This design was run with a modified .lib file in place of the original IHP SG13G2 PDK's. Gate delays, capacitances and power were changed (see the excerpt below), so these are not the results of the original IHP SG13G2. The PDK's .lef, .gds and wire RC files are unchanged.

--- src/rtl/rl_ram_fifo_ctrl_if.sv ---
`default_nettype none
// ============================================================================
// Module      : rl_ram_fifo_ctrl_if
// Description : Push/pop handshake bundle for the RAM-backed FIFO controller.
//               Signal suffixes are named from the FIFO's point of view.
// Revision    : 1.0 - initial release
// ============================================================================
interface rl_ram_fifo_ctrl_if #(
    parameter int DBITS = 32
);
    logic             push_valid_i;
    logic [DBITS-1:0] push_data_i;
    logic             push_ready_o;
    logic             pop_valid_o;
    logic [DBITS-1:0] pop_data_o;
    logic             pop_ready_i;

    modport master (
        output push_valid_i,
        output push_data_i,
        input  push_ready_o,
        input  pop_valid_o,
        input  pop_data_o,
        output pop_ready_i
    );

    modport slave (
        input  push_valid_i,
        input  push_data_i,
        output push_ready_o,
        output pop_valid_o,
        output pop_data_o,
        input  pop_ready_i
    );
endinterface
`default_nettype wire

--- src/rtl/rl_ram_fifo_ctrl.sv ---
`default_nettype none
// ============================================================================
// Module      : rl_ram_fifo_ctrl
// Description : FIFO controller around an external 1R1W registered-read RAM,
//               with a 2-entry output queue to hide the RAM read latency.
// Revision    : 1.0 - initial release
// ============================================================================
module rl_ram_fifo_ctrl #(
    parameter int ABITS = 4,
    parameter int DBITS = 32
) (
    input  wire logic                   clk_i,
    input  wire logic                   rst_i,
    input  wire logic                   flush_i,
    rl_ram_fifo_ctrl_if.slave           fifo_if,
    output logic [ABITS-1:0]            ram_waddr_o,
    output logic [DBITS-1:0]            ram_din_o,
    output logic                        ram_we_o,
    output logic [(DBITS+7)/8-1:0]      ram_be_o,
    output logic [ABITS-1:0]            ram_raddr_o,
    input  wire logic [DBITS-1:0]       ram_dout_i,
    output logic [ABITS+1:0]            count_o,
    output logic                        empty_o,
    output logic                        full_o
);

    localparam int unsigned      c_DEPTH_I = 2**ABITS;
    localparam logic [ABITS:0]   c_DEPTH   = c_DEPTH_I[ABITS:0];

    logic [ABITS-1:0] wr_ptr_q,   wr_ptr_d;
    logic [ABITS-1:0] rd_ptr_q,   rd_ptr_d;
    logic [ABITS:0]   ram_cnt_q,  ram_cnt_d;
    logic             inflight_q, inflight_d;
    logic [1:0]       out_cnt_q,  out_cnt_d;
    logic [DBITS-1:0] head_q,     head_d;
    logic [DBITS-1:0] tail_q,     tail_d;

    logic             w_push_ready;
    logic             w_push_fire;
    logic             w_pop_valid;
    logic             w_pop_fire;
    logic [2:0]       w_out_occ;
    logic             w_issue;
    logic [ABITS+1:0] w_count;

    assign w_push_ready = !rst_i && !flush_i && (ram_cnt_q != c_DEPTH);
    assign w_push_fire  = fifo_if.push_valid_i && w_push_ready;
    assign w_pop_valid  = !rst_i && !flush_i && (out_cnt_q != 2'd0);
    assign w_pop_fire   = w_pop_valid && fifo_if.pop_ready_i;

    // Output-queue slots already claimed once this cycle's pop leaves;
    // a read is issued only if its returning word is guaranteed a slot.
    assign w_out_occ = {1'b0, out_cnt_q} + {2'b00, inflight_q} - {2'b00, w_pop_fire};
    assign w_issue   = !rst_i && !flush_i && (ram_cnt_q != '0) && (w_out_occ < 3'd2);

    assign w_count = {1'b0, ram_cnt_q}
                   + {{(ABITS+1){1'b0}}, inflight_q}
                   + {{ABITS{1'b0}}, out_cnt_q};

    assign fifo_if.push_ready_o = w_push_ready;
    assign fifo_if.pop_valid_o  = w_pop_valid;
    assign fifo_if.pop_data_o   = head_q;

    assign ram_we_o    = w_push_fire;
    assign ram_waddr_o = wr_ptr_q;
    assign ram_din_o   = fifo_if.push_data_i;
    assign ram_be_o    = '1;
    assign ram_raddr_o = rd_ptr_q;

    assign count_o = rst_i ? '0 : w_count;
    assign empty_o = (count_o == '0);
    assign full_o  = !rst_i && !flush_i && (ram_cnt_q == c_DEPTH);

    always_comb begin
        wr_ptr_d   = w_push_fire ? wr_ptr_q + 1'b1 : wr_ptr_q;
        rd_ptr_d   = w_issue     ? rd_ptr_q + 1'b1 : rd_ptr_q;
        inflight_d = w_issue;
        ram_cnt_d  = ram_cnt_q;
        out_cnt_d  = out_cnt_q;
        head_d     = head_q;
        tail_d     = tail_q;

        case ({w_push_fire, w_issue})
            2'b10:   ram_cnt_d = ram_cnt_q + 1'b1;
            2'b01:   ram_cnt_d = ram_cnt_q - 1'b1;
            default: ram_cnt_d = ram_cnt_q;
        endcase

        if (inflight_q && w_pop_fire) begin
            if (out_cnt_q == 2'd2) begin
                head_d = tail_q;
                tail_d = ram_dout_i;
            end else begin
                head_d = ram_dout_i;
            end
        end else if (inflight_q) begin
            if (out_cnt_q == 2'd0) begin
                head_d = ram_dout_i;
            end else begin
                tail_d = ram_dout_i;
            end
            out_cnt_d = out_cnt_q + 2'd1;
        end else if (w_pop_fire) begin
            head_d    = tail_q;
            out_cnt_d = out_cnt_q - 2'd1;
        end

        // The word returning from the RAM this cycle is simply not appended.
        if (flush_i) begin
            wr_ptr_d   = '0;
            rd_ptr_d   = '0;
            ram_cnt_d  = '0;
            inflight_d = 1'b0;
            out_cnt_d  = 2'd0;
        end
    end

    always_ff @(posedge clk_i) begin
        if (rst_i) begin
            wr_ptr_q   <= '0;
            rd_ptr_q   <= '0;
            ram_cnt_q  <= '0;
            inflight_q <= 1'b0;
            out_cnt_q  <= 2'd0;
        end else begin
            wr_ptr_q   <= wr_ptr_d;
            rd_ptr_q   <= rd_ptr_d;
            ram_cnt_q  <= ram_cnt_d;
            inflight_q <= inflight_d;
            out_cnt_q  <= out_cnt_d;
        end
    end

    // Payload registers are qualified by out_cnt_q, so they need no reset.
    always_ff @(posedge clk_i) begin
        head_q <= head_d;
        tail_q <= tail_d;
    end

endmodule
`default_nettype wire
--- src/flat_wrapper.sv ---
// flat-port wrapper written by rule: the top's interface ports become plain ports
module rl_ram_fifo_ctrl_flat 
#(
    parameter int ABITS = 4,
    parameter int DBITS = 32
)
  (clk_i, rst_i, flush_i, ram_waddr_o, ram_din_o, ram_we_o, ram_be_o, ram_raddr_o, ram_dout_i, count_o, empty_o, full_o, fifo_if_push_valid_i, fifo_if_push_data_i, fifo_if_push_ready_o, fifo_if_pop_valid_o, fifo_if_pop_data_o, fifo_if_pop_ready_i);
  rl_ram_fifo_ctrl_if #(.DBITS(DBITS)) fifo_if_i ();
  input  wire logic clk_i;
  input  wire logic rst_i;
  input  wire logic flush_i;
  output logic [ABITS-1:0] ram_waddr_o;
  output logic [DBITS-1:0] ram_din_o;
  output logic ram_we_o;
  output logic [(DBITS+7)/8-1:0] ram_be_o;
  output logic [ABITS-1:0] ram_raddr_o;
  input  wire logic [DBITS-1:0] ram_dout_i;
  output logic [ABITS+1:0] count_o;
  output logic empty_o;
  output logic full_o;
  input wire logic [$bits(fifo_if_i.push_valid_i)-1:0] fifo_if_push_valid_i;
  input wire logic [$bits(fifo_if_i.push_data_i)-1:0] fifo_if_push_data_i;
  output wire logic [$bits(fifo_if_i.push_ready_o)-1:0] fifo_if_push_ready_o;
  output wire logic [$bits(fifo_if_i.pop_valid_o)-1:0] fifo_if_pop_valid_o;
  output wire logic [$bits(fifo_if_i.pop_data_o)-1:0] fifo_if_pop_data_o;
  input wire logic [$bits(fifo_if_i.pop_ready_i)-1:0] fifo_if_pop_ready_i;
  assign fifo_if_i.push_valid_i = fifo_if_push_valid_i;
  assign fifo_if_i.push_data_i = fifo_if_push_data_i;
  assign fifo_if_push_ready_o = fifo_if_i.push_ready_o;
  assign fifo_if_pop_valid_o = fifo_if_i.pop_valid_o;
  assign fifo_if_pop_data_o = fifo_if_i.pop_data_o;
  assign fifo_if_i.pop_ready_i = fifo_if_pop_ready_i;
  rl_ram_fifo_ctrl #(.ABITS(ABITS), .DBITS(DBITS)) u_core (.clk_i(clk_i), .rst_i(rst_i), .flush_i(flush_i), .fifo_if(fifo_if_i), .ram_waddr_o(ram_waddr_o), .ram_din_o(ram_din_o), .ram_we_o(ram_we_o), .ram_be_o(ram_be_o), .ram_raddr_o(ram_raddr_o), .ram_dout_i(ram_dout_i), .count_o(count_o), .empty_o(empty_o), .full_o(full_o));
endmodule
--- config.mk ---
export PLATFORM = ihp-sg13g2
export DESIGN_NAME = rl_ram_fifo_ctrl_flat
export DESIGN_NICKNAME = d
export VERILOG_FILES = /design/src/rtl/rl_ram_fifo_ctrl_if.sv /design/src/rtl/rl_ram_fifo_ctrl.sv /design/src/flat_wrapper.sv
export SDC_FILE = /design/constraint.sdc
export NUM_CORES = 1
export LEC_CHECK = 0
export CELL_PAD_IN_SITES_DETAIL_PLACEMENT = 0
export CELL_PAD_IN_SITES_GLOBAL_PLACEMENT = 1
export CORE_MARGIN = 24
export CORE_UTILIZATION = 53
export CTS_CLUSTER_SIZE = 7
export DETAILED_ROUTE_END_ITERATION = 10
export DONT_BUFFER_PORTS = 1
export LIB_FILES = /design/modified/sg13g2_stdcell_typ_1p20V_25C.lib
export PLACE_DENSITY_LB_ADDON = 0.12
export SETUP_SLACK_MARGIN = 0.4
export SYNTH_ARGS = -nofsm -noshare
export SYNTH_HDL_FRONTEND = slang
export SYNTH_SLANG_ARGS = --single-unit
--- constraint.sdc ---
create_clock -name clk_i -period 2.71 [get_ports clk_i]
set_input_delay 0.4065 -clock clk_i [delete_from_list [all_inputs] [get_ports clk_i]]
set_output_delay 0.4065 -clock clk_i [all_outputs]
set_load 0.01 [all_outputs]
--- ihp-sg13g2_excerpts/config.mk ---
# From ihp-sg13g2/config.mk (excerpt)
# A value set with ?= is a default, which the design's own settings replace.
export DONT_USE_CELLS += \
sg13g2_lgcp_1 \
sg13g2_sighold \
sg13g2_slgcp_1 \
sg13g2_dfrbp_2
export IO_PLACER_V ?= Metal2
export IO_PLACER_H ?= Metal3
export CORE_MARGIN ?= 17.5
export PLACE_DENSITY ?= 0.65
export MIN_ROUTING_LAYER    ?= Metal2
export MAX_ROUTING_LAYER    ?= Metal5
--- ihp-sg13g2_excerpts/tech.lef ---
# From ihp-sg13g2/lef/sg13g2_tech.lef (excerpt)
LAYER Metal1
  TYPE ROUTING ;
  DIRECTION HORIZONTAL ;
  PITCH 0.42 ;
  WIDTH 0.16 ;
END Metal1
LAYER Metal2
  TYPE ROUTING ;
  DIRECTION VERTICAL ;
  PITCH 0.48 ;
  WIDTH 0.20 ;
END Metal2
LAYER Metal3
  TYPE ROUTING ;
  DIRECTION HORIZONTAL ;
  PITCH 0.42 ;
  WIDTH 0.20 ;
END Metal3
LAYER Metal4
  TYPE ROUTING ;
  DIRECTION VERTICAL ;
  PITCH 0.48 ;
  WIDTH 0.20 ;
END Metal4
LAYER Metal5
  TYPE ROUTING ;
  DIRECTION HORIZONTAL ;
  PITCH 0.42 ;
  WIDTH 0.20 ;
END Metal5
# From ihp-sg13g2/lef/sg13g2_stdcell.lef (excerpt)
SITE CoreSite
  CLASS CORE ;
  SIZE 0.48 BY 3.78 ;
END CoreSite
--- ihp-sg13g2_excerpts/setRC.tcl ---
# From ihp-sg13g2/setRC.tcl (excerpt)
# Resistance in kohm and capacitance in pF, per um of wire. Final timing uses extracted values instead.
set_layer_rc -layer Metal2 -resistance 2.53519E-03 -capacitance 1.69121E-04
set_layer_rc -layer Metal3 -resistance 1.54329E-03 -capacitance 1.82832E-04
set_layer_rc -layer Metal4 -resistance 6.31424E-04 -capacitance 1.66454E-04
set_layer_rc -layer Metal5 -resistance 6.84051E-04 -capacitance 8.57431E-05
set_wire_rc -signal -resistance 2.07259E-03 -capacitance 1.73072E-04
set_wire_rc -clock -resistance 2.48603E-03 -capacitance 1.44812E-04
--- ihp-sg13g2_excerpts/modified/cells.lib ---
/* modified .lib: these are not the original PDK's values */
/* An excerpt, not the whole library; the values are the modified ones that the flow read. It holds,
   for a selection of cell families, the type with the most total area after synthesis. Some cells
   of the worst setup path after synthesis are included. Delay tables are given for some arcs of
   that path, cut to the rows and columns near its slews and loads. Where several tables fit an
   arc's edges, the slowest sets its delay; tables that set no delay on this path are left out. The
   other tables are samples, cut to their first index points. Everything else is left out. */
/* /design/modified/sg13g2_stdcell_typ_1p20V_25C.lib (modified) */
library (sg13g2_stdcell_typ_1p20V_25C) {
  delay_model : table_lookup;
  capacitive_load_unit (1,pf);
  leakage_power_unit : "1pW";
  time_unit : "1ns";
  voltage_unit : "1V";
  nom_voltage : 1.2;
  power_lut_template (POWER_7x7ds1) {
    variable_1 : input_transition_time;
    variable_2 : total_output_net_capacitance;
  }
  lu_table_template (TIMING_DELAY_7x7ds1) {
    variable_1 : input_net_transition;
    variable_2 : total_output_net_capacitance;
  }
  power_lut_template (passive_POWER_7x1ds1) {
    variable_1 : input_transition_time;
  }
  cell (sg13g2_a21oi_1) {
    area : 9.072;
    cell_leakage_power : 46.9356;
    pin (Y) {
      direction : "output";
      function : "!((A1*A2)+B1)";
      timing () {
        related_pin : "A1";
        timing_sense : negative_unate;
        timing_type : combinational;
        cell_rise (TIMING_DELAY_7x7ds1) {
          index_1 ("0.0186, 0.0966");
          index_2 ("0.001, 0.0234");
          values ( \
            "0.0464411, 0.176916", \
            "0.0719213, 0.20905" \
          );
        }
      }
    }
    pin (A1) {
      direction : "input";
      capacitance : 0.00298378;
    }
    pin (A2) {
      direction : "input";
      capacitance : 0.003019;
    }
    pin (B1) {
      direction : "input";
      capacitance : 0.00284951;
    }
  }
  cell (sg13g2_and2_1) {
    area : 9.072;
    cell_leakage_power : 116.969;
    pin (X) {
      direction : "output";
      function : "(A*B)";
      timing () {
        related_pin : "A";
        timing_sense : positive_unate;
        timing_type : combinational;
        cell_rise (TIMING_DELAY_7x7ds1) {
          index_1 ("0.0186, 0.0966, 0.174");
          index_2 ("0.001, 0.0234");
          values ( \
            "0.0596677, 0.121574", \
            "0.0886385, 0.151421", \
            "0.10765, 0.171176" \
          );
        }
      }
    }
    pin (A) {
      direction : "input";
      capacitance : 0.00180522;
    }
    pin (B) {
      direction : "input";
      capacitance : 0.00180065;
    }
  }
  cell (sg13g2_buf_1) {
    area : 7.2576;
    cell_leakage_power : 46.3331;
    pin (X) {
      direction : "output";
      function : "A";
      timing () {
        related_pin : "A";
        timing_sense : positive_unate;
        timing_type : combinational;
        cell_rise (TIMING_DELAY_7x7ds1) {
          index_1 ("0.0186, 0.0966");
          index_2 ("0.001, 0.0234, 0.039");
          values ( \
            "0.0422458, 0.0980178, 0.135057", \
            "0.0705282, 0.126844, 0.163944" \
          );
        }
      }
      internal_power () {
        related_pin : "A";
        rise_power (POWER_7x7ds1) {
          index_1 ("0.0186, 0.0966");
          index_2 ("0.001, 0.0234");
          values ( \
            "0.00365723, 0.00391963", \
            "0.00348355, 0.00369863" \
          );
        }
      }
    }
    pin (A) {
      direction : "input";
      capacitance : 0.00212759;
    }
  }
  cell (sg13g2_dfrbpq_1) {
    area : 48.9888;
    cell_leakage_power : 204.206;
    pin (Q) {
      direction : "output";
      function : "IQ";
      timing () {
        related_pin : "CLK";
        timing_sense : non_unate;
        timing_type : rising_edge;
        cell_rise (TIMING_DELAY_7x7ds1) {
          index_1 ("0.0186, 0.0966, 0.174");
          index_2 ("0.001, 0.0234");
          values ( \
            "0.176633, 0.250358", \
            "0.219088, 0.293463", \
            "0.248094, 0.322332" \
          );
        }
      }
    }
    pin (CLK) {
      direction : "input";
      capacitance : 0.00216035;
      internal_power () {
        rise_power (passive_POWER_7x1ds1) {
          index_1 ("0.0186, 0.0966");
          values ( \
            "0.00762229, 0.00735574" \
          );
        }
      }
    }
    pin (D) {
      direction : "input";
      capacitance : 0.0011073;
    }
    pin (RESET_B) {
      direction : "input";
      capacitance : 0.00396759;
    }
    ff (IQ,IQN) {
      clear : "RESET_B'";
      clocked_on : "CLK";
      next_state : "D";
    }
  }
  cell (sg13g2_inv_1) {
    area : 5.4432;
    cell_leakage_power : 40.322;
    pin (Y) {
      direction : "output";
      function : "!(A)";
      timing () {
        related_pin : "A";
        timing_sense : negative_unate;
        timing_type : combinational;
        cell_fall (TIMING_DELAY_7x7ds1) {
          index_1 ("0.0186, 0.0966");
          index_2 ("0.001, 0.0234");
          values ( \
            "0.0226675, 0.0822489", \
            "0.04524, 0.134349" \
          );
        }
      }
    }
    pin (A) {
      direction : "input";
      capacitance : 0.00226529;
    }
  }
  cell (sg13g2_inv_4) {
    area : 10.8864;
    pin (Y) {
      direction : "output";
      function : "!(A)";
      timing () {
        related_pin : "A";
        timing_sense : negative_unate;
        timing_type : combinational;
        cell_rise (TIMING_DELAY_7x7ds1) {
          index_1 ("0.0966, 0.174, 0.3294");
          index_2 ("0.001, 0.0936, 0.156");
          values ( \
            "0.0354152, 0.144579, 0.195977", \
            "0.0432868, 0.182788, 0.240363", \
            "0.0523881, 0.2419, 0.314419" \
          );
        }
      }
    }
    pin (A) {
      direction : "input";
      capacitance : 0.00886467;
    }
  }
  cell (sg13g2_mux2_1) {
    area : 18.144;
    cell_leakage_power : 169.974;
    pin (X) {
      direction : "output";
      function : "(!S*A0)+(S*A1)";
      timing () {
        related_pin : "S";
        timing_sense : negative_unate;
        timing_type : combinational;
        when : "(A0 * !A1)";
        cell_fall (TIMING_DELAY_7x7ds1) {
          index_1 ("0.0186, 0.0966");
          index_2 ("0.001, 0.0234, 0.039");
          values ( \
            "0.127518, 0.188309, 0.221546", \
            "0.158233, 0.218957, 0.252306" \
          );
        }
      }
      internal_power () {
        related_pin : "S";
        rise_power (POWER_7x7ds1) {
          index_1 ("0.0186, 0.0966, 0.174");
          index_2 ("0.001, 0.0234, 0.039");
          values ( \
            "0.00989368, 0.0103085, 0.0103385", \
            "0.00979412, 0.0101879, 0.0102516", \
            "0.00976011, 0.0100768, 0.0101439" \
          );
        }
      }
    }
    pin (A0) {
      direction : "input";
      capacitance : 0.00258591;
    }
    pin (A1) {
      direction : "input";
      capacitance : 0.00268269;
    }
    pin (S) {
      direction : "input";
      capacitance : 0.00469679;
    }
  }
  cell (sg13g2_nand2_1) {
    area : 7.2576;
    cell_leakage_power : 56.0595;
    pin (Y) {
      direction : "output";
      function : "!(A*B)";
    }
    pin (A) {
      direction : "input";
      capacitance : 0.00297251;
    }
    pin (B) {
      direction : "input";
      capacitance : 0.00306746;
    }
  }
  cell (sg13g2_nand3_1) {
    area : 9.072;
    pin (Y) {
      direction : "output";
      function : "!(A*B*C)";
      timing () {
        related_pin : "A";
        timing_sense : negative_unate;
        timing_type : combinational;
        cell_fall (TIMING_DELAY_7x7ds1) {
          index_1 ("0.174, 0.3294");
          index_2 ("0.001, 0.0234");
          values ( \
            "0.0685066, 0.201863", \
            "0.0865168, 0.248966" \
          );
        }
      }
    }
    pin (A) {
      direction : "input";
      capacitance : 0.00296616;
    }
    pin (B) {
      direction : "input";
      capacitance : 0.00309977;
    }
    pin (C) {
      direction : "input";
      capacitance : 0.00306855;
    }
  }
  cell (sg13g2_nor2_1) {
    area : 7.2576;
    cell_leakage_power : 37.3156;
    pin (Y) {
      direction : "output";
      function : "!(A+B)";
      timing () {
        related_pin : "A";
        timing_sense : negative_unate;
        timing_type : combinational;
        cell_rise (TIMING_DELAY_7x7ds1) {
          index_1 ("0.0186, 0.0966, 0.174");
          index_2 ("0.001, 0.0234");
          values ( \
            "0.0536933, 0.221334", \
            "0.0839816, 0.261171", \
            "0.100439, 0.295931" \
          );
        }
      }
    }
    pin (A) {
      direction : "input";
      capacitance : 0.00212848;
    }
    pin (B) {
      direction : "input";
      capacitance : 0.00204334;
    }
  }
  cell (sg13g2_o21ai_1) {
    area : 9.072;
    cell_leakage_power : 68.3856;
    pin (Y) {
      direction : "output";
      function : "!((A1+A2)*B1)";
      timing () {
        related_pin : "A2";
        timing_sense : negative_unate;
        timing_type : combinational;
        cell_rise (TIMING_DELAY_7x7ds1) {
          index_1 ("0.0186, 0.0966");
          index_2 ("0.001, 0.0234, 0.039");
          values ( \
            "0.0848015, 0.313728, 0.469417", \
            "0.127451, 0.365388, 0.521588" \
          );
        }
      }
    }
    pin (A1) {
      direction : "input";
      capacitance : 0.00266352;
    }
    pin (A2) {
      direction : "input";
      capacitance : 0.00263907;
    }
    pin (B1) {
      direction : "input";
      capacitance : 0.00253561;
    }
  }
  cell (sg13g2_or3_1) {
    area : 12.7008;
    cell_leakage_power : 51.2077;
    pin (X) {
      direction : "output";
      function : "(A+B+C)";
      timing () {
        related_pin : "A";
        timing_sense : positive_unate;
        timing_type : combinational;
        cell_rise (TIMING_DELAY_7x7ds1) {
          index_1 ("0.0186, 0.0966");
          index_2 ("0.001, 0.0234, 0.039");
          values ( \
            "0.050354, 0.103114, 0.137207", \
            "0.0822448, 0.135312, 0.169375" \
          );
        }
      }
    }
    pin (A) {
      direction : "input";
      capacitance : 0.00191973;
    }
    pin (B) {
      direction : "input";
      capacitance : 0.00187045;
    }
    pin (C) {
      direction : "input";
      capacitance : 0.00177828;
    }
  }
  cell (sg13g2_tiehi) {
    area : 7.2576;
    cell_leakage_power : 37.743;
    pin (L_HI) {
      direction : "output";
      function : "1";
    }
  }
  cell (sg13g2_xnor2_1) {
    area : 14.5152;
    cell_leakage_power : 99.3312;
    pin (Y) {
      direction : "output";
      function : "!(A^B)";
      timing () {
        related_pin : "A";
        timing_sense : non_unate;
        timing_type : combinational;
        cell_rise (TIMING_DELAY_7x7ds1) {
          index_1 ("0.0186, 0.0966, 0.174");
          index_2 ("0.001, 0.0234");
          values ( \
            "0.042429, 0.145404", \
            "0.0639115, 0.170495", \
            "0.0772568, 0.192166" \
          );
        }
      }
    }
    pin (A) {
      direction : "input";
      capacitance : 0.00416012;
    }
    pin (B) {
      direction : "input";
      capacitance : 0.00376535;
    }
  }
}
(results with the modified .lib)
# After elaboration in Yosys (flattened, before gate mapping)
# Index checks and enable logic that the tools add are counted.
[totals] out_inout_bits=87 regBits=80 wordCells=63 inputBits=69
[classes] order_cmp=1 n_addsub=10 muxes=13 n_reduce_logical=23 eq_ne=8 n_bitwise=1
[op_table] cell="$mux W32" count=9
[op_table] cell="$pmux W5 S2" count=1
[op_table] cell="$logic_and A1 B1 Y1" count=9
[op_table] cell="$add A4 B1 Y4 const B" count=2
[op_table] cell="$reduce_bool A2 Y1" count=4
[op_table] cell="$add A5 B1 Y6" count=1
[op_table] cell="$add A6 B2 Y6" count=1
[op_table] cell="$logic_not A6 Y1" count=1
[op_table] cell="$mux W6" count=1
[op_table] cell="$add A5 B1 Y5 const B" count=1
[op_table] cell="$eq A5 B5 Y1 const B" count=1
[op_table] cell="$ne A5 B5 Y1 const B" count=1
[op_table] cell="$reduce_bool A5 Y1" count=1
[op_table] cell="$sub A5 B1 Y5 const B" count=1
[op_table] cell="$eq A2 B2 Y1 const B" count=2
[op_table] cell="$mux W2" count=2
[op_table] cell="$reduce_and A2 Y1" count=2
[op_table] cell="$add A2 B1 Y3" count=1
[op_table] cell="$lt A3 B2 Y1 const B" count=1
[op_table] cell="$ne A3 B3 Y1 const B" count=1
[op_table] cell="$reduce_and A3 Y1" count=1
[op_table] cell="$reduce_bool A3 Y1" count=1
[op_table] cell="$sub A3 B1 Y3" count=1
[op_table] cell="$add A2 B1 Y2 const B" count=1
[op_table] cell="8 further kinds" count=9

# Logic depth before layout (Yosys ltp)
[depth] ltp_word=9 mapped_depth=7 mapped_depth_nobuf=6

# Worst setup path after synthesis
# Ideal clock, no wire load.
[synth_timing] path_type="in2reg" startpoint="input fifo_if_pop_ready_i" endpoint="register u_core.ram_cnt_q[2]" n_path_buf=0 arrival_ps=1206 required_ps=2578 stages=6 slack_ps=1371 setup_ps=132 path_cell_list="inv_1 > o21ai_1 > nand3_1 > inv_4 > mux2_1 > mux2_1"
[synth_via] elab_chain_len=6 word_cells_on_any_way=8 classes_between="add/sub (1); order compare (1); eq/ne (2); mux (1); reduce/logical (3)"
[synth_lines] item="start: declaration" line="flat_wrapper.sv:26" source="input wire logic [$bits(fifo_if_i.pop_ready_i)-1:0] fifo_if_pop_ready_i;"
[synth_lines] item="$logic_and A1 B1 Y1 (*)" line="rl_ram_fifo_ctrl.sv:49" source="assign w_pop_fire = w_pop_valid && fifo_if.pop_ready_i;"
[synth_lines] item="$sub A3 B1 Y3 (*)" line="rl_ram_fifo_ctrl.sv:53" source="assign w_out_occ = {1'b0, out_cnt_q} + {2'b00, inflight_q} - {2'b00, w_pop_fire};"
[synth_lines] item="$lt A3 B2 Y1 (*)" line="rl_ram_fifo_ctrl.sv:54" source="assign w_issue = !rst_i && !flush_i && (ram_cnt_q != '0) && (w_out_occ < 3'd2);"
[synth_lines] item="$logic_and A1 B1 Y1 (*)" line="rl_ram_fifo_ctrl.sv:54"
[synth_lines] item="$eq A2 B1 Y1 or $eq A2 B2 Y1 (tied branches)" line="rl_ram_fifo_ctrl.sv:83" source="case ({w_push_fire, w_issue})"
[synth_lines] item="$pmux W5 S2 or $reduce_bool A2 Y1 (tied branches)"
[synth_lines] item="end signal: assignment" line="rl_ram_fifo_ctrl.sv:128" source="ram_cnt_q <= ram_cnt_d;"
[synth_lines] item="end: declaration" line="rl_ram_fifo_ctrl.sv:32" source="logic [ABITS:0] ram_cnt_q, ram_cnt_d;"
# Every way passes the cells marked *; elsewhere a longest branch is shown, timed or not.
# A chain may end at the register's enable or synchronous reset.

# Final worst setup path
[layout_timing] startpoint="register u_core.inflight_q" endpoint="output count_o[2]"
[layout_via] elab_chain_len=3
[layout_lines] item="start: declaration" line="rl_ram_fifo_ctrl.sv:33" source="logic inflight_q, inflight_d;"
[layout_lines] item="start signal: assignment" line="rl_ram_fifo_ctrl.sv:129" source="inflight_q <= inflight_d;"
[layout_lines] item="$add A5 B1 Y6" line="rl_ram_fifo_ctrl.sv:57" source="+ {{(ABITS+1){1'b0}}, inflight_q}"
[layout_lines] item="$add A6 B2 Y6" line="rl_ram_fifo_ctrl.sv:58" source="+ {{ABITS{1'b0}}, out_cnt_q};"
[layout_lines] item="$mux W6" line="rl_ram_fifo_ctrl.sv:70" source="assign count_o = rst_i ? '0 : w_count;"
[layout_lines] item="end: declaration" line="flat_wrapper.sv:18" source="output logic [ABITS+1:0] count_o;"
# No other way between the ends.

# Cells and area after synthesis, for the excerpt's cell types
[synth_cell_usage] lib_cell="dfrbpq_1" count=80 total_area_um2=3919.1
[synth_cell_usage] lib_cell="mux2_1" count=102 total_area_um2=1850.7
[synth_cell_usage] lib_cell="buf_1" count=46 total_area_um2=333.8
[synth_cell_usage] lib_cell="nor2_1" count=23 total_area_um2=166.9
[synth_cell_usage] lib_cell="xnor2_1" count=9 total_area_um2=130.6
[synth_cell_usage] lib_cell="o21ai_1" count=13 total_area_um2=117.9
[synth_cell_usage] lib_cell="nand2_1" count=11 total_area_um2=79.8
[synth_cell_usage] lib_cell="a21oi_1" count=8 total_area_um2=72.6
[synth_cell_usage] lib_cell="nand3_1" count=6 total_area_um2=54.4
[synth_cell_usage] lib_cell="or3_1" count=4 total_area_um2=50.8
[synth_cell_usage] lib_cell="inv_1" count=8 total_area_um2=43.5
[synth_cell_usage] lib_cell="and2_1" count=4 total_area_um2=36.3
[synth_cell_usage] lib_cell="inv_4" count=1 total_area_um2=10.9
[synth_cell_usage] lib_cell="tiehi" count=1 total_area_um2=7.3
[synth_cell_usage] lib_cell="other types (17)" count=31 total_area_um2=393.7
[synth_cell_usage] lib_cell="total" count=347 total_area_um2=7268.5

# Cell delays on the worst setup path before layout
# Ideal clock, no wire load.
[synth_launch] path_type="in2reg" input_arrival_ns=0.4065
[synth_arcs] lib_cell="inv_1" pins="A -> Y" edges="rise -> fall" input_slew_ns=0.0000 load_cap_pF=0.0106 arc_delay_ns=0.0397 out_arrival_ns=0.4462
[synth_arcs] lib_cell="o21ai_1" pins="A2 -> Y" edges="fall -> rise" input_slew_ns=0.0394 load_cap_pF=0.0150 arc_delay_ns=0.2413 out_arrival_ns=0.6875
[synth_arcs] lib_cell="nand3_1" pins="A -> Y" edges="rise -> fall" input_slew_ns=0.2655 load_cap_pF=0.0179 arc_delay_ns=0.1929 out_arrival_ns=0.8804
[synth_arcs] lib_cell="inv_4" pins="A -> Y" edges="fall -> rise" input_slew_ns=0.1628 load_cap_pF=0.0144 arc_delay_ns=0.0616 out_arrival_ns=0.9421
[synth_arcs] lib_cell="mux2_1" pins="S -> X" edges="rise -> fall" input_slew_ns=0.0516 load_cap_pF=0.0046 arc_delay_ns=0.1504 out_arrival_ns=1.0925
[synth_arcs] lib_cell="mux2_1" pins="S -> X" edges="fall -> rise" input_slew_ns=0.0374 load_cap_pF=0.0011 arc_delay_ns=0.1140 out_arrival_ns=1.2065
[synth_path_end] arrival_ns=1.2065 required_ns=2.5778 slack_ns=1.3713

(results with the modified .lib)
==> flow_summary.toml <==
[pwr]
power.density_nw_per_um2 = 267
pwr-share-clk = 0.253
comb_power_share = 0.108
p_sw_mw = 0.433
p_leak_nw = 232
seq_power_share = 0.639
vdd_drop_max_uv = 2770
p_int_mw = 1.69
p_sw_frac = 0.204

[synth]
ys_seq_area_frac = 0.539
ys_seq_elements = 80
yosysUniqueCellTypes = 31
syn_area_per_cell_um2 = 20.9
postSynthCellCount = 347
yosysWarnings = 1
syn_area_um2 = 7270

[routing]
wl_um = 11900
wl_per_cell_um = 28.7
vias = 2388
drtIter0Drc = 84
drtPass1Iterations = 4
drc_errors = 0
ant_nets = 0
routed_via_density = 5.77

[sta]
finalCritPeriodShare = 0.646
fmax_ghz = 0.572
setup_viol = 0
fin_crit_ns = 1.75
tns_ns = 0
whs_ns = 0.268
drv_fanout = 1
finalHoldViolations = 0
relSlewSlack = 0.745
tightestPinTransition_ns = 0.641
skew_ns = 0.00206
maxSlewViolCount = 0
rsz0062_at_grt = "no"

[critical_path]
reg2reg_slack_ns = 1.06
cp_max_fo = 7
cp_data_required_time_ns = 2.30
cp-end-kind = "output pin"
startpoint_type = "flop"
reg2reg_depth = 4
criticalPathCategory = "reg -> out"
regToRegStartpoint = "u_core.out_cnt_q[0]"
reg2reg_to = "u_core.fifo_if.pop_data_o[0]"
worst_ep_arrival_time_ns = 1.34

[hold_path]
min_to = "u_core.tail_q[9]"
whs_path_depth = 1
min_from = "ram_dout_i[9]"
hold_path_class = "in -> reg"

[global_routing]
grt_usage = 0.0619
grt_max_degree = 17
antenna_found_initial = 0
gr-total-overflow = 0
grt_pass1_vias = 2653
grt_pass1_wl_um = 18300

[floorplanning]
tap_cells = 0
ios = 156
dieArea_um2 = 27300
die_w_um = 165
start_util = 0.550
core_um2 = 13200
row_count = 30
fp.dieH_um = 165

[cts]
cts_resized = 0
clkLatencyLatePin_ns = 0.26
cts.sinks = 80
cts_root_buf = "buf_4"
holdBufCountCts = 0
numCtsBuffers = 17
clk_path_buf_depth = 2
cts_tree = "done"
clkTransAtPathRegs_ns = 0.02
cts-htree-levels = 4
cts_setup_buffers = 0

[layout]
final_core_util = 0.602
fin_cells = 414
nFillCells = 645
multiInputGateArea_um2 = 2840
drive_above_1_share = 0.0556
area_delta_synth_final_pct = 9.49
final_common_cell = "mux2_1"
nets = 485
diodes = 0
layout_common_cells = "mux2_1, tiehi, dfrbpq_1"
seq_area_um2 = 3920

[flow_run]
drv_cap = 0

[outcome]
violations = "max-fanout violations"
outcome = "finished, violations left"

[placed_design]
dp.cells = 397
io_buffers = 0
place.gp.congestion = 0.512
dp_hpwl_um = 9590
metal layers:
metal	part of all wire	GRT usage	wire length, µm	vias to the layer above
Metal1	-	-	-	1272
Metal2	0.54	0.151	6390	1066
Metal3	0.45	0.100	5350	50
Metal4	0.014	0.00169	167	0
Metal5	0	0	0	-
stage by stage:
stage	total power [mW]	instance area (µm²)	worst slack, ns
floorplan	1.55	7870	1.37
global placement	1.60	7570	0.983
detailed placement	1.61	7570	0.876
CTS	2.16	7960	0.927
global route	2.24	7960	0.760
finish	2.12	7960	0.961
state kept, by name (all words and copies together), names as in the netlist:
| name | flops |
|---|---|
| u_core.out_cnt_q | 2 |
| u_core.fifo_if.pop_data_o | 32 |
| u_core.ram_waddr_o | 4 |
| u_core.inflight_q | 1 |
| u_core.ram_cnt_q | 5 |
| u_core.tail_q | 32 |
| u_core.ram_raddr_o | 4 |
cells in the mapped netlist:
master,n,area (µm²)
nor3_1,3,27.2
a21oi_1,8,72.6
nor2b_1,1,9.07
o21ai_1,13,118
inv_1,8,43.5
buf_2,3,27.2
buf_1,46,334
nand4_1,4,43.5
and2_1,4,36.3
nor2_2,1,10.9
nand3b_1,2,25.4
a21o_1,2,25.4
nand2_2,1,10.9
and3_1,1,12.7
nor4_2,1,21.8
dfrbpq_1,80,3920
xnor2_1,9,131
buf_16,1,45.4
or2_1,1,9.07
a21oi_2,1,14.5
or3_1,4,50.8
nand2_1,11,79.8
mux2_1,102,1850
tiehi,1,7.26
nand3_1,6,54.4
and2_2,1,10.9
buf_4,3,43.5
nor2_1,23,167
nand2b_1,3,27.2
xor2_1,2,29.0
inv_4,1,10.9
how the worst max path moves through the flow:
stage / start / endpoint / slack (ns) / depth (start not counted)
detailed placement: rst_i / u_core.fifo_if.pop_data_o[9] / 0.88 / 5
CTS: u_core.inflight_q / count_o[3] / 0.93 / 6
global placement: rst_i / u_core.fifo_if.pop_data_o[25] / 0.98 / 5
global route: u_core.inflight_q / count_o[3] / 0.76 / 6
floorplan: fifo_if_pop_ready_i / u_core.ram_cnt_q[2] / 1.37 / 6
finish: u_core.inflight_q / count_o[2] / 0.96 / 6
layout make-up:
class	count	area share
Tie cell	84	0.0766
Sequential cell	80	0.492
Clock buffer	17	0.0492
Inverter	9	0.00684
Multi-Input combinational cell	204	0.357
Timing Repair Buffer	20	0.0182
power groups by stage:
stage	registers [mW]	logic, mW	clock network (mW)
2_1_floorplan	1.33	0.219	0
3_3_place_gp	1.38	0.223	0
3_5_place_dp	1.38	0.228	0
4_1_cts	1.37	0.230	0.564
5_1_grt	1.38	0.256	0.604
6_report	1.36	0.230	0.537
critical path, stage by stage, from the launching register on:
cell	delay (ns)
dfrbpq_1	0.21
buf_1	0.11
o21ai_1	0.19
a21oi_1	0.13
o21ai_1	0.20
nand2_1	0.07
nor2_1	0.17
kinds of logic after synthesis:
| family | after synthesis | share of synthesized area |
|---|---|---|
| xor+xnor | 11 | 0.0220 |
| mux | 102 | 0.255 |
| flops | 80 | 0.539 |
| simple gates | 67 | 0.0821 |
| compound gates | 24 | 0.0317 |
| other cells | 1 | 0.000999 |
| buf+inv | 62 | 0.0694 |
Note: power is estimated with default switching activity, not from simulation.
